### config.mk
export PLATFORM = asap7
export DESIGN_NAME = sbus_wburst_ctrl
export DESIGN_NICKNAME = d
export VERILOG_FILES = /design/src/rtl/sbus_pkg.sv /design/src/rtl/sbus_ack_timer.sv /design/src/rtl/sbus_wburst_ctrl.sv
export SDC_FILE = /design/constraint.sdc
export NUM_CORES = 1
export LEC_CHECK = 0
export ABC_AREA = 1
export BUFFER_PORTS_ARGS = -buffer_cell BUFx3_ASAP7_75t_R
export CORE_MARGIN = 2
export CORE_UTILIZATION = 30
export CORNER = TC
export DETAILED_ROUTE_END_ITERATION = 8
export GPL_ROUTABILITY_DRIVEN = 1
export PLACE_DENSITY = 0.62
export SYNTH_ARGS = -nofsm -noshare
export SYNTH_HDL_FRONTEND = slang
export SYNTH_SLANG_ARGS = --single-unit
### constraint.sdc
# times in ps, capacitances in fF
create_clock -name Sclk -period 516 [get_ports Sclk]
set_input_delay 103.2 -clock Sclk [delete_from_list [all_inputs] [get_ports Sclk]]
set_output_delay 103.2 -clock Sclk [all_outputs]
set_load 2 [all_outputs]
### src/rtl/sbus_pkg.sv
// Shared types and default widths for the S-bus write-burst controller.
package sbus_pkg;

  localparam int unsigned SBUS_ADDR_W = 48;
  localparam int unsigned SBUS_DATA_W = 176;
  localparam int unsigned SBUS_CNT_W  = 16;

  typedef enum logic [2:0] {
    StIdle,
    StFill,
    StLoad,
    StReq,
    StDone
  } sbus_wburst_state_t;

endpackage

### src/rtl/sbus_ack_timer.sv
// Counts cycles spent waiting for Swack; expired is asserted on the AckTimeout-th enabled cycle.
module sbus_ack_timer #(
  parameter int unsigned AckTimeout = 1024
) (
  input  logic clk_i,
  input  logic rst_i,
  input  logic clear_i,
  input  logic enable_i,
  output logic expired_o
);

  localparam int unsigned TW = $clog2(AckTimeout + 1);

  logic [TW-1:0] count_q, count_d;

  assign expired_o = enable_i && (count_q == TW'(AckTimeout - 1));

  always_comb begin
    count_d = count_q;
    if (clear_i) begin
      count_d = '0;
    end else if (enable_i && !expired_o) begin
      count_d = count_q + TW'(1);
    end
  end

  always_ff @(posedge clk_i) begin
    if (rst_i) begin
      count_q <= '0;
    end else begin
      count_q <= count_d;
    end
  end

endmodule

### src/rtl/sbus_wburst_ctrl.sv
// S-bus write-burst controller: pops one FIFO entry per word and writes it with a request/ack handshake.
// Optional ack timeout enabled by defining SBUS_WTIMEOUT_EN.
module sbus_wburst_ctrl
  import sbus_pkg::*;
#(
  parameter int unsigned ADDR_W      = SBUS_ADDR_W,
  parameter int unsigned DATA_W      = SBUS_DATA_W,
  parameter int unsigned CNT_W       = SBUS_CNT_W,
  parameter int unsigned ACK_TIMEOUT = 1024
) (
  input  logic              Sclk,
  input  logic              Sreset,
  input  logic              start,
  input  logic [CNT_W-1:0]  numwords,
  input  logic              wrequest,
  input  logic [ADDR_W-1:0] waddr,
  input  logic [DATA_W-1:0] wdata,
  input  logic              Swack,
  output logic              Swrequest,
  output logic [ADDR_W-1:0] Swaddr,
  output logic [DATA_W-1:0] Swdata,
  output logic              fifo_read,
  output logic              incr_store_addr,
  output logic [CNT_W-1:0]  words_sent,
  output logic              busy,
  output logic              done,
  output logic              error
);

  sbus_wburst_state_t state_q, state_d;
  logic [CNT_W-1:0]   len_q, len_d;
  logic [CNT_W-1:0]   sent_q, sent_d, sent_inc;
  logic               swreq_q, swreq_d;
  logic [ADDR_W-1:0]  addr_q, addr_d;
  logic [DATA_W-1:0]  data_q, data_d;
  logic               err_q, err_d;
  logic               pop, incr;
  logic               timeout;

`ifdef SBUS_WTIMEOUT_EN
  sbus_ack_timer #(
    .AckTimeout(ACK_TIMEOUT)
  ) u_ack_timer (
    .clk_i    (Sclk),
    .rst_i    (Sreset),
    .clear_i  (state_q == StLoad),
    .enable_i (state_q == StReq),
    .expired_o(timeout)
  );
`else
  assign timeout = 1'b0;
`endif

  // A zero timeout would abort every word before it could be acked.
  a_timeout_nonzero : assert property (@(posedge Sclk) ACK_TIMEOUT > 0);

  always_comb begin
    state_d  = state_q;
    len_d    = len_q;
    sent_d   = sent_q;
    swreq_d  = swreq_q;
    addr_d   = addr_q;
    data_d   = data_q;
    err_d    = err_q;
    pop      = 1'b0;
    incr     = 1'b0;
    sent_inc = sent_q + CNT_W'(1);
    unique case (state_q)
      StIdle: begin
        if (start) begin
          len_d   = numwords;
          sent_d  = '0;
          err_d   = 1'b0;
          state_d = (numwords == '0) ? StDone : StFill;
        end
      end
      StFill: begin
        if (wrequest) begin
          pop     = 1'b1;
          state_d = StLoad;
        end
      end
      StLoad: begin
        addr_d  = waddr;
        data_d  = wdata;
        swreq_d = 1'b1;
        state_d = StReq;
      end
      StReq: begin
        // Ack takes priority over a timeout landing in the same cycle.
        if (Swack) begin
          swreq_d = 1'b0;
          sent_d  = sent_inc;
          if (sent_inc == len_q) begin
            state_d = StDone;
          end else begin
            incr    = 1'b1;
            state_d = StFill;
          end
        end else if (timeout) begin
          swreq_d = 1'b0;
          err_d   = 1'b1;
          state_d = StDone;
        end
      end
      StDone: begin
        if (!start) begin
          state_d = StIdle;
        end
      end
      default: state_d = StIdle;
    endcase
  end

  always_ff @(posedge Sclk) begin
    if (Sreset) begin
      state_q <= StIdle;
      len_q   <= '0;
      sent_q  <= '0;
      swreq_q <= 1'b0;
      addr_q  <= '0;
      data_q  <= '0;
      err_q   <= 1'b0;
    end else begin
      state_q <= state_d;
      len_q   <= len_d;
      sent_q  <= sent_d;
      swreq_q <= swreq_d;
      addr_q  <= addr_d;
      data_q  <= data_d;
      err_q   <= err_d;
    end
  end

  // Pulses are suppressed while reset is held so an abandoned burst emits nothing.
  assign fifo_read       = pop && !Sreset;
  assign incr_store_addr = incr && !Sreset;
  assign Swrequest       = swreq_q;
  assign Swaddr          = addr_q;
  assign Swdata          = data_q;
  assign words_sent      = sent_q;
  assign busy            = (state_q == StFill) || (state_q == StLoad) || (state_q == StReq);
  assign done            = (state_q == StDone);
  assign error           = err_q;

endmodule

==> run metrics <==
RSZ-0062 raised after global routing true; Pre-antenna DRT Iters 4; final-stage net count a little under 2000; Crit Reg-Reg Endpoint words_sent[14]; HP Class in -> reg; post-synthesis sequential area ratio 0.465; Max Cap Violations 0; drt total wl around 4900 um; Mapped Nets about 1500; total negative slack -0.641 ps; final critical-path share of the clock period 1.00; drt first-iter violations roughly 210; post-DP HPWL 3760 um; Critical Setup Path Class reg -> out; row count 85; flops & latches, synth 260; largest cells by area after synthesis DFFHQNx1 46%, OA21x2 29%, INVx1 7.2%; Yosys cell types 28; headroom to the max-slew limit 0.0393; clock latency on the worst-skew pair 87 ps; fillers approximately 2600; Critical Path RT 413 ps; CP endpoint kind output port; CTS tree built; Seq pwr share 0.390; Mapped Avg Cell Area 0.127 um2; fmax between 1500 and 2000 MHz; combinational share of power 0.408; switching portion of total power 0.300; reg2reg path depth 7; Slowest-stage cell, CP DFFHQNx1; P_int ~0.0017 W; min-delay src Sreset; setup ws final -0.641 ps; clock share of power 0.203; synth warn 1; CP max FO 5; register-to-register setup slack ~140 ps; net switching power between 0.0007 and 0.0008 W; core box area about 530 um2; first-pass GRT wire length between 7000 and 8000 um; Finished Core Util 0.403; Reg clk slew, reported paths 18 ps; post-route cell area 215 um2; fin crit period between 500 and 600 ps; GRT overflow 0; vias in the first global route between 10000 and 15000; endpoints failing hold 0; Setup crit start kind register; pin count of the biggest net entering global routing between 100 and 150; Finished Layout Cells about 1900; Synth top area share 0.465; Initial Util 0.306; Hold Path Sink Swrequest; share of layout cells above drive strength 1 0.620; Routed Antenna Nets 0; drc violations 0; routed via count approximately 13000; failing checks setup timing; Setup Viol. Count Final 1; Clock Sinks 260; pwr dens about 11000 mW/mm2; outcome complete, but fails checks; die height roughly 27 um; num ports 491; die area approximately 750 um2; clk root buf BUFx8; Least-Margin Pin Slew between 300 and 400 ps; Area after DPL 206 um2; dpl cells 1867; Total GRT Usage 0.0752; static leakage around 250 nW; GPL Wtd Cong approximately 0.57; synthesis-to-layout area growth 31.5%; port bufs 489; Slew Limit Fails 0; H-tree lvl count 1; Critical R2R Launch state_q[2]; worst path bufs/invs 2; critical path's top delay family simple AND/OR/NAND/NOR gates; Crit path arrival time between 400 and 500 ps; wire per inst roughly 2.6 um; largest area contributor in the netlist DFFHQNx1; CTS Buf Count 16; Crit path largest cell delay ~71 ps; hold buffers post-CTS 0; hold path cells 2; worst-case clock buffer depth 3; post-route clock skew 6.26 ps; # diodes 0; maximum vdd drop approximately 3.4 mV; die width ~27 um; CP Cell Sequence NOR2x1 > NAND2x2 > NOR2x2 > NAND2x1 > XOR2x1 > XNOR2x2 > NAND2x2 > NOR2x2 > INVx2 > OAI21x1 > NOR2x1 > BUFx3; Fin Hold WS ~30 ps; Mapped Area ~160 um2; Mapped Cells around 1300; via/cell ratio 6.57
## timing repair
action / 4_1_cts / 5_1_grt
endpoints found under the setup margin: 1 / 1
pin swaps: 9 / 4
cloned: 0 / 0
setup buffers: 12 / 1
resized for setup: 5 / 1
hold endpoints to repair: 0 / 0
## power groups by stage
stage | logic [W] | clock network [W] | registers (W)
2_1_floorplan | 0.000670 | 0 | 0.000955
3_3_place_gp | 0.000974 | 0 | 0.000961
3_5_place_dp | 0.000977 | 0 | 0.000961
4_1_cts | 0.000984 | 0.000495 | 0.000938
5_1_grt | 0.00103 | 0.000510 | 0.000942
6_report | 0.000978 | 0.000486 | 0.000936
## layout by cell type (no fill, tap or decap), drive strengths merged, types with 3 or more instances in the layout
master,Yosys,layout
OR4,6,6
NOR3,5,5
NAND2,44,44
OAI21,14,14
AOI21,15,15
AO32,9,9
DFFHQN,260,260
INV,270,273
XOR2,10,10
BUF,86,538
AND2,25,25
AND3,8,8
NOR2,37,37
NAND3,3,3
OA21,469,469
AO22,5,5
XNOR2,4,4
OA211,8,8
## worst reg2reg max path, delay by kind of cell (launching register included)
kind | cells | stage delay (ps)
buffers and inverters | 1 | 29
flip-flops | 1 | 70
AO/OA/AOI/OAI | 1 | 22
AND/OR/NAND/NOR | 5 | 247
## per-layer routing
layer / wire, um / vias to the layer above / track usage
M1: - / 4970 / -
M2: 1700 / 6454 / 0.145
M3: 1880 / 801 / 0.125
M4: 737 / 305 / 0.0548
M5: 567 / 2 / 0.0518
M6: 0 / 0 / 0
M7: 0 / - / 0
## state kept, by name, summed over array words and instances, names as in the netlist
name / cells
state_q: 3
words_sent: 16
Swaddr: 48
Swdata: 176
Swrequest: 1
len_q: 16
## through the flow
stage	power [W]	setup WS [ps]
final	0.00240	-0.641
after detailed placement	0.00194	47.2
after global placement	0.00193	52.0
after floorplan	0.00162	97.9
after CTS	0.00242	-5.43
after global routing	0.00248	-22.0
## cell type report
cell class	count	area (um2)	area share
tie	1	0.0437	0.000204
timing repair buffer	514	45.7	0.213
multi-input combinational	666	69.1	0.322
sequential	260	75.9	0.354
inverter	270	12.0	0.0557
tap	170	4.96	0.0231
clock buffer	24	6.56	0.0306
clock inverter	3	0.248	0.00116
## how the worst max path moves through the flow
stage                        from               to  slack (ps)  cells after the start
CTS                 words_sent[2]  incr_store_addr          -5                     12
finish              words_sent[2]  incr_store_addr        -0.6                     12
global placement    words_sent[0]  incr_store_addr          52                     12
floorplan           words_sent[1]  incr_store_addr          98                     11
detailed placement  words_sent[0]  incr_store_addr          47                     12
global route        words_sent[2]  incr_store_addr         -22                     12
## synth_stat cells, drive strengths merged
cell type	count
OR3	2
XNOR2	4
AO22	5
INV	270
OAI21	14
NAND3	3
OR4	6
AND3	8
AND2	25
NOR3	5
TIELO	1
AO32	9
AOI21	15
OA21	469
NAND2	44
NOR2	37
AO21	2
OA211	8
XOR2	10
DFFHQN	260
BUF	86
## kinds of logic after synthesis
family / Yosys count / synth area share
xor gates and xnor gates: 14 / 0.0139
DFF: 260 / 0.465
and+or+nand+nor: 130 / 0.0778
buffers and inverters: 356 / 0.112
AOI/OAI and AO/OA: 522 / 0.331
other: 1 / 0.000268
No activity file was read; power rests on OpenSTA's default activity.
